--- src/rtl/mem_access_unit.sv ---
// mem_access_unit: MEM stage of the RV64 pipeline.
// Turns EX/MEM load/store controls into one valid/ready request on a 64-bit
// data bus and stalls the front of the pipeline until the response arrives.
// It then lane-extracts and extends load data into a registered MEM/WB bundle.
// Non-memory instructions reach MEM/WB one cycle after capture, with no stall.
// Optional feature: define MEM_MISALIGN_TRAP_EN to trap misaligned accesses
// instead of silently aligning them.
module mem_access_unit (
    input  logic        clk,
    input  logic        rst,
    input  logic        in_valid,
    input  logic        mem_read,
    input  logic        mem_write,
    input  logic        reg_write,
    input  logic [2:0]  funct3,
    input  logic [63:0] alu_result,
    input  logic [63:0] rs2_data,
    input  logic [4:0]  rd,
    output logic        stall,
    output logic        req_valid,
    output logic        req_we,
    output logic [63:0] req_addr,
    output logic [63:0] req_wdata,
    output logic [7:0]  req_wstrb,
    input  logic        req_ready,
    input  logic        rsp_valid,
    input  logic [63:0] rsp_rdata,
    output logic        wb_valid,
    output logic        wb_reg_write,
    output logic [4:0]  wb_rd,
    output logic [63:0] wb_data,
    output logic        misalign_exc
);
    typedef enum logic [1:0] {IDLE = 2'd0, REQ = 2'd1, WAIT = 2'd2, DONE = 2'd3} state_t;

    state_t      state_reg, state_next;
    logic [63:0] addr_reg;
    logic [63:0] wdata_reg;
    logic [2:0]  funct3_reg;
    logic [4:0]  rd_reg;
    logic        reg_write_reg;
    logic        we_reg;
    logic        wb_valid_reg;
    logic        wb_reg_write_reg;
    logic [4:0]  wb_rd_reg;
    logic [63:0] wb_data_reg;

    logic        is_mem;
    logic        trap_take;
    logic [2:0]  cap_mask;
    logic [63:0] cap_addr;
    logic [2:0]  lat_mask;
    logic [3:0]  lane_last;
    logic [5:0]  lane_shift;
    logic [7:0]  lane_en;
    logic [63:0] lane_data;
    logic [63:0] load_data;

    // Low-address mask of an access: size in bytes minus one (111 acts as doubleword).
    function automatic logic [2:0] size_mask(input logic [1:0] sz);
        case (sz)
            2'b00:   return 3'b000;
            2'b01:   return 3'b001;
            2'b10:   return 3'b011;
            default: return 3'b111;
        endcase
    endfunction

    assign is_mem   = in_valid && (mem_read || mem_write);
    assign cap_mask = size_mask(funct3[1:0]);

`ifdef MEM_MISALIGN_TRAP_EN
    logic misalign_reg;
    // Keep the raw address so a trap can report the faulting address.
    assign trap_take    = is_mem && ((alu_result[2:0] & cap_mask) != 3'b000);
    assign cap_addr     = alu_result;
    assign misalign_exc = misalign_reg;
`else
    // Force natural alignment so the lane logic never straddles a doubleword.
    assign trap_take    = 1'b0;
    assign cap_addr     = {alu_result[63:3], alu_result[2:0] & ~cap_mask};
    assign misalign_exc = 1'b0;
`endif

    assign lat_mask   = size_mask(funct3_reg[1:0]);
    assign lane_shift = {addr_reg[2:0], 3'b000};
    assign lane_last  = {1'b0, addr_reg[2:0]} + {1'b0, lat_mask};
    assign lane_data  = rsp_rdata >> lane_shift;

    // Byte strobes: lanes from the access offset up to offset+size-1.
    generate
        for (genvar gi = 0; gi < 8; gi++) begin : g_strobe
            assign lane_en[gi] = (4'(gi) >= {1'b0, addr_reg[2:0]}) && (4'(gi) <= lane_last);
        end
    endgenerate

    // Size and signedness extension of the lane-shifted read data.
    always_comb begin
        load_data = lane_data;
        case (funct3_reg)
            3'b000:  load_data = {{56{lane_data[7]}},  lane_data[7:0]};
            3'b001:  load_data = {{48{lane_data[15]}}, lane_data[15:0]};
            3'b010:  load_data = {{32{lane_data[31]}}, lane_data[31:0]};
            3'b100:  load_data = {56'd0, lane_data[7:0]};
            3'b101:  load_data = {48'd0, lane_data[15:0]};
            3'b110:  load_data = {32'd0, lane_data[31:0]};
            default: load_data = lane_data;
        endcase
    end

    // State register; reset aborts any transaction in flight.
    always_ff @(posedge clk or negedge rst) begin
        if (!rst) state_reg <= IDLE;
        else      state_reg <= state_next;
    end

    // Next-state logic: EX/MEM is only looked at in IDLE.
    always_comb begin
        state_next = state_reg;
        case (state_reg)
            IDLE: if (is_mem) state_next = trap_take ? DONE : REQ;
            REQ:  if (req_ready) state_next = WAIT;
            WAIT: if (rsp_valid) state_next = DONE;
            DONE: state_next = IDLE;
            default: state_next = IDLE;
        endcase
    end

    // Outputs: the request is driven only in REQ; stall is dropped while in reset.
    always_comb begin
        stall     = 1'b0;
        req_valid = 1'b0;
        req_we    = 1'b0;
        req_addr  = 64'd0;
        req_wdata = 64'd0;
        req_wstrb = 8'd0;
        case (state_reg)
            IDLE: stall = rst && is_mem;
            REQ: begin
                stall     = 1'b1;
                req_valid = 1'b1;
                req_we    = we_reg;
                req_addr  = {addr_reg[63:3], 3'b000};
                req_wdata = wdata_reg << lane_shift;
                req_wstrb = lane_en;
            end
            WAIT: stall = 1'b1;
            default: stall = 1'b0;
        endcase
    end

    // Access latch and MEM/WB bundle; wb_valid is a one-cycle pulse.
    always_ff @(posedge clk or negedge rst) begin
        if (!rst) begin
            addr_reg         <= 64'd0;
            wdata_reg        <= 64'd0;
            funct3_reg       <= 3'd0;
            rd_reg           <= 5'd0;
            reg_write_reg    <= 1'b0;
            we_reg           <= 1'b0;
            wb_valid_reg     <= 1'b0;
            wb_reg_write_reg <= 1'b0;
            wb_rd_reg        <= 5'd0;
            wb_data_reg      <= 64'd0;
`ifdef MEM_MISALIGN_TRAP_EN
            misalign_reg     <= 1'b0;
`endif
        end else begin
            wb_valid_reg <= 1'b0;
`ifdef MEM_MISALIGN_TRAP_EN
            misalign_reg <= 1'b0;
`endif
            case (state_reg)
                IDLE: begin
                    if (is_mem) begin
                        addr_reg      <= cap_addr;
                        wdata_reg     <= rs2_data;
                        funct3_reg    <= funct3;
                        rd_reg        <= rd;
                        reg_write_reg <= reg_write;
                        we_reg        <= mem_write;
                        if (trap_take) begin
                            wb_valid_reg     <= 1'b1;
                            wb_reg_write_reg <= 1'b0;
                            wb_rd_reg        <= rd;
                            wb_data_reg      <= alu_result;
`ifdef MEM_MISALIGN_TRAP_EN
                            misalign_reg     <= 1'b1;
`endif
                        end
                    end else if (in_valid) begin
                        wb_valid_reg     <= 1'b1;
                        wb_reg_write_reg <= reg_write;
                        wb_rd_reg        <= rd;
                        wb_data_reg      <= alu_result;
                    end
                end
                WAIT: begin
                    if (rsp_valid) begin
                        wb_valid_reg     <= 1'b1;
                        wb_rd_reg        <= rd_reg;
                        wb_reg_write_reg <= we_reg ? 1'b0 : reg_write_reg;
                        wb_data_reg      <= we_reg ? 64'd0 : load_data;
                    end
                end
                default: ;
            endcase
        end
    end

    assign wb_valid     = wb_valid_reg;
    assign wb_reg_write = wb_reg_write_reg;
    assign wb_rd        = wb_rd_reg;
    assign wb_data      = wb_data_reg;
endmodule

--- config.mk ---
export PLATFORM = asap7
export DESIGN_NAME = mem_access_unit
export DESIGN_NICKNAME = d
export VERILOG_FILES = /design/src/rtl/mem_access_unit.sv
export SDC_FILE = /design/constraint.sdc
export NUM_CORES = 1
export LEC_CHECK = 0
export BUFFER_PORTS_ARGS = -buffer_cell BUFx2_ASAP7_75t_R
export CAP_MARGIN = 25
export CORE_MARGIN = 0.75
export CORE_UTILIZATION = 30
export CORNER = BC
export DETAILED_ROUTE_END_ITERATION = 7
export PLACE_DENSITY = 0.56
export SYNTH_ARGS = -nofsm -noshare
export SYNTH_HDL_FRONTEND = slang
export SYNTH_SLANG_ARGS = --single-unit
--- constraint.sdc ---
# times in ps, capacitances in fF
create_clock -name clk -period 310 [get_ports clk]
set_clock_uncertainty 15 [all_clocks]
set_input_delay 15.5 -clock clk [delete_from_list [all_inputs] [get_ports clk]]
set_output_delay 15.5 -clock clk [all_outputs]
set_load 2 [all_outputs]
==> results of run 1 <==
==> worst paths after layout <==
kind	from	to	slack (ps)	cells after the start
max reg2reg	addr_reg[0]$_DFFE_PN0P_	wb_data[14]$_DFFE_PN0P_	9	9
min	alu_result[32]	addr_reg[32]$_DFFE_PN0P_	3	6
max	addr_reg[1]$_DFFE_PN0P_	req_wdata[33]	-18	6
min in group asynchronous	rst	wdata_reg[47]$_DFFE_PN0P_	10	6
min reg2reg	wb_rd[3]$_DFFE_PN0P_	wb_rd[3]$_DFFE_PN0P_	25	1
max in group asynchronous	rst	addr_reg[18]$_DFFE_PN0P_	173	6
==> worst max-delay path, stage by stage (launching register included) <==
cell and delay, ps:
DFFASRHQNx1_ASAP7_75t_R 43, BUFx3_ASAP7_75t_R 21, BUFx8_ASAP7_75t_R 27, OA211x2_ASAP7_75t_R 57
OA21x2_ASAP7_75t_R 19, OA21x2_ASAP7_75t_R 17, BUFx3_ASAP7_75t_R 14
==> cell type report <==
class,count,area [sq um],area share [%]
Multi-Input combinational cell,1184,118,36.7
Timing Repair Buffer,1215,94.1,29.2
Sequential cell,211,80.0,24.8
Tie cell,215,9.40,2.92
Inverter,170,7.60,2.36
Tap cell,248,7.23,2.24
Clock buffer,19,5.09,1.58
Clock inverter,4,0.598,0.185
==> cell families after synthesis <==
logic type	after synthesis	synth area share, %
simple gates	515	20.9
other cells	2	0.0404
compound gates	665	32.7
xor+xnor	3	0.222
fa+ha+maj	1	0.0943
buf+inv	329	9.01
flops	211	37.0
==> through the flow <==
step                setup TNS, ps  cells  util [%]
floorplan                       0   1939         -
global placement                0   2507      36.0
detailed placement              0   2507      36.0
CTS                         -40.2   3056      42.4
global route                 -180   3266      44.9
finish                       -130   3266      44.9
==> layer usage <==
layer | up-vias | GRT usage (%) | wire length [um]
M7 | - | 0 | 4
M2 | 12400 | 26.8 | 2870
M4 | 292 | 3.37 | 1100
M1 | 8261 | - | -
M5 | 15 | 3.22 | 370
M6 | 2 | 0 | 11
M3 | 1801 | 25.1 | 4280
==> placed cells by master, fill, tap and decap left out, types with 5 or more instances in the layout <==
master and instances:
AND2x2_ASAP7_75t_R 160, AND2x4_ASAP7_75t_R 5, AND3x1_ASAP7_75t_R 25, AO21x1_ASAP7_75t_R 288, AO21x2_ASAP7_75t_R 8, AO221x1_ASAP7_75t_R 20, AO222x2_ASAP7_75t_R 10, AO22x1_ASAP7_75t_R 46
AO32x1_ASAP7_75t_R 30, AOI21x1_ASAP7_75t_R 20, BUFx12f_ASAP7_75t_R 6, BUFx16f_ASAP7_75t_R 13, BUFx2_ASAP7_75t_R 1083, BUFx3_ASAP7_75t_R 84, BUFx4_ASAP7_75t_R 5, BUFx6f_ASAP7_75t_R 31
BUFx8_ASAP7_75t_R 5, DFFASRHQNx1_ASAP7_75t_R 211, INVx1_ASAP7_75t_R 165, NAND2x1_ASAP7_75t_R 91, NAND2x2_ASAP7_75t_R 8, NOR2x1_ASAP7_75t_R 172, OA211x2_ASAP7_75t_R 96, OA21x2_ASAP7_75t_R 94
OA22x2_ASAP7_75t_R 33, OAI21x1_ASAP7_75t_R 10, OR2x2_ASAP7_75t_R 12, OR3x1_ASAP7_75t_R 21, OR4x1_ASAP7_75t_R 10, TIEHIx1_ASAP7_75t_R 211
==> where the power goes <==
group          leakage, nW  total [mW]  internal [mW]  switching [mW]
Combinational          147        6.47           3.37            3.11
Clock                 5.37       0.876          0.469           0.408
Sequential            24.3        2.14           1.76           0.388
Total                  176        9.49           5.59            3.90
==> what timing repair did <==
item                       4_1_cts  5_1_grt
resized for setup               35       77
setup buffers                   11       18
pin swaps                        4       23
gates cloned                     5        6
hold buffers                   510      186
hold endpoints to repair       391      125
setup endpoints to repair      103       49
==> summary.md, run 1 <==
After synthesis, the netlist uses 37 different library cells. In the synthesized netlist, the cells that appear most often are 296 x AO21x1_ASAP7_75t_R, 211 x DFFASRHQNx1_ASAP7_75t_R, 176 x NOR2x1_ASAP7_75t_R. Setup violations remaining at the end of the flow were counted as 17. The number of DRC violations after detailed-routing iteration 0 is 549. The setup path with the least slack is of type reg -> out. The number of levels in the clock H-tree came out at 1. The total number of vias was 22800.

The core region is 717 sq um. The number of I/O pins came out at 419. The post-layout worst setup margin was -18.2 ps; the clock-pin slew reported for the worst setup and hold paths after clock tree synthesis was 13 ps. The logs give 0 for the final hold violation count and 4 for the number of optimization iterations in the first detailed-route pass. The area growth from synthesis to layout is 48.9%, and the final-layout worst hold slack is 2.66 ps. TritonCTS built the clock tree.

The run gives 0.0115 V as the highest ir drop seen on vdd. Sequential elements use 37.0% of the synthesized area. In the routed design, unresolved DRC markers number 0. The cell type with the largest total area after synthesis was DFFASRHQNx1_ASAP7_75t_R. Total congestion overflow: 0. Number of warnings reported in the yosys synthesis log: 1.

The estimated wirelength of the detail-placed design is 6110 um, and the total CTS buffers is 14. The cell area power density is 29500 nW/um^2. Entering global routing, the biggest net connects 70 pins. The analysis attributes to cell leakage a power of 176 nW. In this run the deepest clock path goes through 3 buffers. The tools report the clock latency of the later-clocked register in the worst-skew pair as 66 ps. In the final design database the tool counted 3220 nets. The number of global-route vias before repair is 19700.

Global routing consumed, over all layers together, 12.0% of the routing resources. The worst setup slack before clock tree synthesis was 28.7 ps. The max-slew violation count was 0; the die height was 28.4 um. For this configuration, the core starts out at a cell density of 30.2%.

Of all nets on the critical path, the largest fanout is 69. The placed instances occupy a cell area of 258 sq um. In the post-synthesis netlist, the biggest area contributors are DFFASRHQNx1_ASAP7_75t_R 37%, AO21x1_ASAP7_75t_R 12%, NOR2x1_ASAP7_75t_R 7.1%. Using the TritonRoute via totals, the vias-per-cell ratio works out to 6.98.

The path category of the worst min-delay check was in -> reg. Number of buffers added on ports: 414. Dividing the detail-routed wire length by the instance count gives 2.65 um.

After layout, the worst path uses 106% of the clock period. The final design area excluding fillers was 322 sq um; the horizontal extent of the die was 28.4 um. The number of antenna diodes in the final layout is 0. The number of violations of the max-capacitance limit was 0. The floorplan step defined a die boundary enclosing 804 sq um. The number of fill cells in the layout was 3799; the area share of the largest cell type after synthesis was 37.0%. The pin slew with the least headroom to its limit was 245 ps. The checks that failed: setup timing. The first global-routing pass estimated 11800 um of wire. The fraction of final layout cells sized beyond drive strength 1 works out to 55.9%. Setup repair after global routing could not meet its margin everywhere.

The run gives 8650 um as the routed wire length. The worst setup path is captured at a primary output. The synthesized design contains 211 register bits.

For this run, asynchronously set or reset flops after synthesis account for 100%. The top flip-flop cell by instance count after synthesis is DFFASRHQNx1_ASAP7_75t_R. Timing would allow up to 3050 MHz. The flow ran to the end, but the final reports show violations. Synthesis handed over a netlist of 1726 instances.

Headroom to the max-slew limit came out at 23.4%. After floorplanning, the core was divided into 99 placement rows. Averaged over all synthesized cells, the footprint is 0.125 sq um. Summing every instance area after synthesis gives 216 sq um. At the worst endpoint, the required time is 280 ps.

The smallest clock period supported by the final layout is computed as 328 ps. The run gives 9.49 mW as the total power. At the worst endpoint, the arrival time is 298 ps. The tree built by TritonCTS fans out to 211 sinks. The most frequent cell after synthesis is AO21x1_ASAP7_75t_R. The final weighted congestion of routability-driven global placement is 0.586. In this run the clock root is driven by a BUFx8_ASAP7_75t_R. The detail route stage leaves a number of antenna-violating nets equal to 0.

The type of origin of the critical path was a flop.
Power figures use the tool's default switching activity.
==> inputs of run 2 (changes only) <==
--- a/config.mk
+++ b/config.mk
@@ -9,3 +9,2 @@
 export CAP_MARGIN = 25
-export CORE_MARGIN = 0.75
 export CORE_UTILIZATION = 30
@@ -14,2 +13,3 @@
 export PLACE_DENSITY = 0.56
+export REMOVE_ABC_BUFFERS = 1
 export SYNTH_ARGS = -nofsm -noshare
==> constraint.sdc (replaced) <==
# times in ps, capacitances in fF
create_clock -name clk -period 310 [get_ports clk]
set_clock_uncertainty 15 [all_clocks]
set_input_delay 46.5 -clock clk [delete_from_list [all_inputs] [get_ports clk]]
set_output_delay 46.5 -clock clk [all_outputs]
set_load 2 [all_outputs]
==> summary.md, run 2 (synthesized netlist as in run 1, its figures left out) <==
For the M3 layer wire length in the routed design, the log shows 3670 um (was 4280 um). Failing checks: slew limit, setup timing (was setup timing). The area growth from synthesis to layout is 35.6% (was 48.9%). The total number of vias is 20700 (was 22800). The worst path arrival time was 278 ps (was 298 ps). The commonest non-fill, non-tap cell in the layout is BUFx2_ASAP7_75t_R (unchanged).

The highest ir drop seen on vdd is 0.0128 V (was 0.0115 V), and the switching power is 3.68 mW (was 3.90 mW). The die height was 28.9 um (was 28.4 um). The tools report the global-route wire length before repair as 11200 um (was 11800 um).

The clock sink total is 211 (unchanged). The number of violations of the max-capacitance limit is 0 (unchanged), and the area occupied by multi-input gates is 118 sq um (about the same). The depth of the worst register-to-register path was 11 (was 9); the switching power as a share of total power was 41.3% (was 41.1%). The cell area power density was 30400 nW/um^2 (was 29500 nW/um^2); the number of cells after detailed placement was 2503 (was 2507). The logs give 2930 um (was 2870 um) for the wire length the detailed router placed on M2 and 67 ps (was 66 ps) for the clock latency of the later-clocked register in the worst-skew pair. The number of remaining DRC errors was 0 (unchanged); the number of buffers added on ports was 414 (unchanged). For the maximum achievable frequency, the log shows 2940 MHz (was 3050 MHz).

The flow ran to the end, but the final reports show violations. The routed wirelength normalized by instance count was 2.76 um (was 2.65 um). TritonCTS built the clock tree. The area of the die is 833 sq um (was 804 sq um), and the number of levels in the clock H-tree is 1 (unchanged). The number of DRC violations after detailed-routing iteration 0 came out at 471 (was 549). The final hold violation count is 0 (unchanged), and the M4 wire length is 1020 um (was 1100 um).

The fraction of final layout cells sized beyond drive strength 1 was 48.6% (was 55.9%); the leakage power was 159 nW (was 176 nW). Number of standard cells in the final layout excluding fillers: 2867 (was 3266). The maximum buffer depth of the clock tree was 3 (unchanged). The tools report the master cell of the clock root buffer as BUFx8_ASAP7_75t_R (unchanged).

The portion of total power attributed to combinational logic was 66.5% (was 68.2%); the hold-critical path depth was 4 (was 6). For the number of fill cells in the layout, the log shows 3704 (was 3799). The logs give 14 (unchanged) for the total CTS buffers and 23.9% (was 22.6%) for the proportion of power drawn by flip-flops and latches. The row count was 99 (unchanged); the estimated wirelength of the detail-placed design was 5430 um (was 6110 um). The pin slew with the least headroom to its limit was 334 ps (was 245 ps). The post-detailed-route count of antenna-violating nets was 0 (unchanged). The tools report the final layout net count as 2820 (was 3220). Pin count of the biggest net entering global routing: 89 (was 70).

The maximum fanout along the worst path is 22 (was 69). The critical setup path kind was reg -> out (unchanged). The normalized max-slew margin came out at -4.27% (was 23.4%). The master of the slowest instance on the critical path was DFFASRHQNx1_ASAP7_75t_R (was OA211x2_ASAP7_75t_R).

The register cell area after layout is 80.0 sq um (unchanged). Type of origin of the critical path: a flop (unchanged). The number of global-route vias before repair was 18700 (was 19700).

The path category of the worst min-delay check is in -> reg (unchanged). The minimum clock period after layout is 340 ps (was 328 ps). The tools report the critical path capture point type as a primary output (unchanged). The logs give 0 (unchanged) for the total congestion overflow and 0 (unchanged) for the antenna diode count. The horizontal extent of the die was 28.9 um (was 28.4 um); the final weighted congestion of routability-driven global placement was 0.573 (was 0.586). Clock-pin slew reported for the worst setup and hold paths after clock tree synthesis: 14 ps (was 13 ps).

The final-report setup violation count is 63 (was 17). The total global routing track utilization was 10.8% (was 12.0%). Commonest cells after routing, fill and taps aside: 695 x BUFx2_ASAP7_75t_R, 296 x AO21x1_ASAP7_75t_R, 211 x DFFASRHQNx1_ASAP7_75t_R, 211 x TIEHIx1_ASAP7_75t_R, 173 x NOR2x1_ASAP7_75t_R (was 1083 x BUFx2_ASAP7_75t_R, 288 x AO21x1_ASAP7_75t_R, 211 x DFFASRHQNx1_ASAP7_75t_R, 211 x TIEHIx1_ASAP7_75t_R, 172 x NOR2x1_ASAP7_75t_R). The logs give -30.0 ps (was -18.2 ps) for the post-layout worst setup margin and 4 (unchanged) for the number of optimization iterations in the first detailed-route pass. The cell-internal power is 5.22 mW (was 5.59 mW), and the max-slew violation count is 29 (was 0). The run gives 9.6% (was 9.2%) as the clock network fraction of total power. The run gives 8.91 mW (was 9.49 mW) as the total power. For the routed wire length, the log shows 7910 um (was 8650 um). The starting density of the core is 30.2% (about the same), and the required arrival time at the worst endpoint is 249 ps (was 280 ps). For the core outline area, the log shows 716 sq um (was 717 sq um). Setup repair after global routing could not meet its margin everywhere. Period utilization: 110% (was 106%). The via density per instance works out to 7.22 (was 6.98). The biggest cell delay along the critical path is 43 ps (was 57 ps), and the number of I/O pins is 419 (unchanged). Cell-by-cell listing of the critical path: BUFx3 > BUFx3 > BUFx12f > BUFx12f > NAND2x1 > OA211x2 > OA21x2 > AO21x1 > AND2x2 > BUFx2 (was BUFx3 > BUFx8 > OA211x2 > OA21x2 > OA21x2 > BUFx3).
==> run 2: worst max-delay path, delay by kind of cell, from the launching register on <==
family          cells  cell delay [ps]
compound gates      3               59
buf+inv             5               82
flops               1               43
simple gates        2               21
==> run 2: final timing paths <==
| kind | from | endpoint | slack (ps) |
|---|---|---|---|
| max | addr_reg[0]$_DFFE_PN0P_ | req_wdata[45] | -30 |
| min | rs2_data[6] | wdata_reg[6]$_DFFE_PN0P_ | 3 |
| max reg2reg | addr_reg[0]$_DFFE_PN0P_ | wb_data[37]$_DFFE_PN0P_ | 7 |
| min reg2reg | wb_data[0]$_DFFE_PN0P_ | wb_data[0]$_DFFE_PN0P_ | 24 |
| max in group asynchronous | rst | wb_rd[0]$_DFFE_PN0P_ | 151 |
| min in group asynchronous | rst | wdata_reg[52]$_DFFE_PN0P_ | 15 |
==> run 2: power by group through the flow <==
stage                     clock, mW  combinational (mW)  sequential [mW]
after global routing          0.893                6.16             2.16
final                         0.851                5.93             2.13
after detailed placement          0                5.39             2.15
after CTS                     0.865                5.78             2.13
after floorplan                   0                4.18             2.32
after global placement            0                5.37             2.15
==> run 2: metrics by stage <==
| stage | instance area (sq um) | TNS [ps] | hold WS (ps) | worst slack [ps] | util, % |
|---|---|---|---|---|---|
| finish | 293 | -853 | 3.30 | -30.0 | 41.0 |
| CTS | 290 | -638 | 0.00349 | -31.0 | 40.4 |
| detailed placement | 259 | 0 | 24.1 | 25.0 | 36.1 |
| global placement | 259 | 0 | 23.5 | 24.7 | 36.1 |
| floorplan | 214 | -110987 | 14.6 | -495 | - |
| global route | 293 | -1420 | 0.0724 | -39.5 | 41.0 |
==> run 2: cell type report <==
| class | count | share of cell area (%) |
|---|---|---|
| Timing Repair Buffer | 815 | 22.6 |
| Sequential cell | 211 | 27.3 |
| Clock buffer | 20 | 1.72 |
| Tap cell | 248 | 2.46 |
| Inverter | 170 | 2.57 |
| Multi-Input combinational cell | 1184 | 40.1 |
| Clock inverter | 4 | 0.109 |
| Tie cell | 215 | 3.20 |
==> run 2: metal layers <==
layer | global-route usage, % | part of all wire, %
M3 | 21.4 | 46
M2 | 25.3 | 37
M7 | 0 | 0
M4 | 3.83 | 13
M5 | 2.42 | 3.7
M6 | 0 | 0
==> run 2: repair_timing <==
action | CTS | global route
hold endpoints to repair | 224 | 10
pin swaps | 9 | 11
resized for setup | 65 | 24
endpoints found under the setup margin | 117 | 128
hold buffers | 279 | 10
setup buffers | 22 | 15
cloned | 8 | 5
==> inputs of run 3 (changes only) <==
- CORE_UTILIZATION: 30 -> 40
- PLACE_DENSITY: 0.56 -> 0.69
==> summary.md, run 3 (synthesized netlist as in run 1, its figures left out) <==
The flow ran to the end, but the final reports show violations. Failing checks: setup timing (was slew limit, setup timing). The number of optimization iterations in the first detailed-route pass is 6 (was 4). The number of levels in the clock H-tree is 1 (unchanged). Setup repair after global routing could not meet its margin everywhere. The run gives 0.965 ps (was 3.30 ps) as the final-layout worst hold slack. For the pin count of the biggest net entering global routing, the log shows 79 (was 89). The final-report setup violation count is 74 (was 63), and the max-slew violation count is 0 (was 29). In this design, the critical path's most frequently occurring cell is BUFx6f_ASAP7_75t_R. For the row count, the log shows 85 (was 99). Path category of the worst min-delay check: in -> reg (unchanged). Critical path capture point type: a primary output (unchanged).

The critical setup path kind is reg -> out (unchanged). The die height was 25.3 um (was 28.9 um). Commonest non-fill, non-tap cell in the layout: BUFx2_ASAP7_75t_R (unchanged). Leakage power: 163 nW (was 159 nW). The logs give 63 ps (was 67 ps) for the clock latency of the later-clocked register in the worst-skew pair and 13 (was 14) for the total CTS buffers.

For the number of remaining DRC errors, the log shows 0 (unchanged). The final layout net count was 2782 (was 2820). The routed wirelength normalized by instance count is 2.73 um (was 2.76 um), and the area of the die is 638 sq um (was 833 sq um). For the normalized max-slew margin, the log shows 41.7% (was -4.27%). The post-detailed-route count of antenna-violating nets was 0 (unchanged). The tools report the estimated wirelength of the detail-placed design as 5050 um (was 5430 um). The total power was 8.98 mW (was 8.91 mW); the via density per instance was 7.58 (was 7.22). The tools report the total negative slack for setup checks as -903 ps (was -853 ps). Final weighted congestion of routability-driven global placement: 0.590 (was 0.573). Final hold violation count: 0 (unchanged). Master cell of the clock root buffer: BUFx8_ASAP7_75t_R (unchanged). The pin slew with the least headroom to its limit came out at 187 ps (was 334 ps). The master of the slowest instance on the critical path was DFFASRHQNx1_ASAP7_75t_R (unchanged). The total congestion overflow is 0 (unchanged), and the core outline area is 533 sq um (was 716 sq um). The horizontal extent of the die is 25.3 um (was 28.9 um), and the number of global-route vias before repair is 18600 (was 18700).

The run gives 40.6% (was 30.2%) as the starting density of the core. The total global routing track utilization came out at 13.6% (was 10.8%). The number of I/O pins is 419 (unchanged). Period utilization: 109% (was 110%). The tools report the highest ir drop seen on vdd as 0.00825 V (was 0.0128 V).

TritonCTS built the clock tree. The number of violations of the max-capacitance limit is 0 (unchanged). Commonest cells after routing, fill and taps aside: 602 x BUFx2_ASAP7_75t_R, 296 x AO21x1_ASAP7_75t_R, 211 x DFFASRHQNx1_ASAP7_75t_R, 211 x TIEHIx1_ASAP7_75t_R, 176 x NOR2x1_ASAP7_75t_R (was 695 x BUFx2_ASAP7_75t_R, 296 x AO21x1_ASAP7_75t_R, 211 x DFFASRHQNx1_ASAP7_75t_R, 211 x TIEHIx1_ASAP7_75t_R, 173 x NOR2x1_ASAP7_75t_R). The global-route wire length before repair was 10900 um (was 11200 um); the worst path arrival time was 276 ps (was 278 ps).

Cell-by-cell listing of the critical path: BUFx6f > AO21x1 > FAx1 > XOR2x2 > OA21x2 > OR3x1 > OA211x2 > BUFx6f (was BUFx3 > BUFx3 > BUFx12f > BUFx12f > NAND2x1 > OA211x2 > OA21x2 > AO21x1 > AND2x2 > BUFx2). The tools report the routed wire length as 7510 um (was 7910 um). The total number of vias is 20800 (was 20700). The required arrival time at the worst endpoint came out at 249 ps (about the same). For the worst setup slack before clock tree synthesis, the log shows 18.2 ps (was 25.0 ps). The biggest cell delay along the critical path was 47 ps (was 43 ps); the sum of buffers and inverters on the critical path was 2 (was 5).

The number of DRC violations after detailed-routing iteration 0 was 531 (was 471); the minimum clock period after layout was 337 ps (was 340 ps). The tools report the maximum buffer depth of the clock tree as 3 (unchanged). The logs give 2686 (was 3704) for the number of fill cells in the layout and -27.2 ps (was -30.0 ps) for the post-layout worst setup margin. The cell area power density works out to 30900 nW/um^2 (was 30400 nW/um^2).

The final core utilization is 54.6% (was 41.0%), and the clock sink total is 211 (unchanged). The type of origin of the critical path was a flop (unchanged). The run gives -4 ps (was 7 ps) as the worst-case register-to-register setup slack. Critical path's top delay family: compound AO/OA/AOI/OAI gates (was buffers and inverters).

The clock-pin slew reported for the worst setup and hold paths after clock tree synthesis is 19 ps (was 14 ps). The fraction of final layout cells sized beyond drive strength 1 was 47.9% (was 48.6%); the antenna diode count was 0 (unchanged). The maximum achievable frequency is 2970 MHz (was 2940 MHz). The maximum fanout along the worst path is 3 (was 22).

The area growth from synthesis to layout was 34.5% (was 35.6%). The number of buffers added on ports was 414 (unchanged).
run 3: report_power, final:
group          leakage, nW  internal [mW]  total (mW)  switching [mW]
registers             24.3           1.75        2.13           0.375
logic                  134           3.16        6.09            2.93
clock network         4.38          0.391       0.765           0.375
total                  163           5.31        8.98            3.68
run 3: area by class of cell:
| class | count | area [sq um] | share of cell area, % |
|---|---|---|---|
| sequential | 211 | 80.0 | 27.5 |
| multi-input combinational | 1186 | 118 | 40.6 |
| clock buffer | 18 | 4.36 | 1.50 |
| tie | 215 | 9.40 | 3.23 |
| timing repair buffer | 775 | 66.3 | 22.8 |
| inverter | 170 | 7.67 | 2.64 |
| timing repair inverter | 1 | 0.0875 | 0.0301 |
| clock inverter | 2 | 0.190 | 0.0651 |
| tap | 170 | 4.96 | 1.70 |
run 3: worst paths after layout:
check,from,end,depth (start not counted)
max in group asynchronous,rst,addr_reg[7]$_DFFE_PN0P_,3
min in group asynchronous,rst,addr_reg[38]$_DFFE_PN0P_,3
setup / recovery,addr_reg[0]$_DFFE_PN0P_,req_wstrb[5],8
hold / removal,rs2_data[50],wdata_reg[50]$_DFFE_PN0P_,4
hold reg to reg,wb_data[0]$_DFFE_PN0P_,wb_data[0]$_DFFE_PN0P_,1
setup reg to reg,addr_reg[0]$_DFFE_PN0P_,wb_data[20]$_DFFE_PN0P_,12
run 3: worst register-to-register path: stages (launching register included):
cell and delay, ps:
DFFASRHQNx1_ASAP7_75t_R 47, BUFx6f_ASAP7_75t_R 15, BUFx3_ASAP7_75t_R 24, INVx8_ASAP7_75t_R 13, BUFx6f_ASAP7_75t_R 16, BUFx3_ASAP7_75t_R 16, BUFx12f_ASAP7_75t_R 16, AOI21x1_ASAP7_75t_R 16
AOI21x1_ASAP7_75t_R 9, OA211x2_ASAP7_75t_R 30, BUFx3_ASAP7_75t_R 22, OR4x1_ASAP7_75t_R 41, OA211x2_ASAP7_75t_R 26
run 3: through the flow:
stage / area (sq um) / std cells
3_5_place_dp: 257 / 2429
4_1_cts: 290 / 2743
5_1_grt: 291 / 2748
3_3_place_gp: 257 / 2429
6_report: 291 / 2748
2_1_floorplan: 214 / 1780
run 3: layer usage:
| layer | track usage [%] | vias to the layer above | wire length [um] |
|---|---|---|---|
| M1 | - | 7388 | - |
| M6 | 0 | 2 | 0 |
| M2 | 30.9 | 11200 | 2490 |
| M7 | 0.0784 | - | 5 |
| M4 | 5.21 | 281 | 1190 |
| M3 | 27.1 | 1975 | 3530 |
| M5 | 3.55 | 2 | 309 |
run 3: what timing repair did:
item / in CTS / in global routing
hold endpoints to repair: 201 / 2
resized for setup: 150 / 15
hold buffers: 232 / 2
endpoints found under the setup margin: 73 / 107
pin swaps: 19 / 5
setup buffers: 43 / 2
gates cloned: 19 / 4
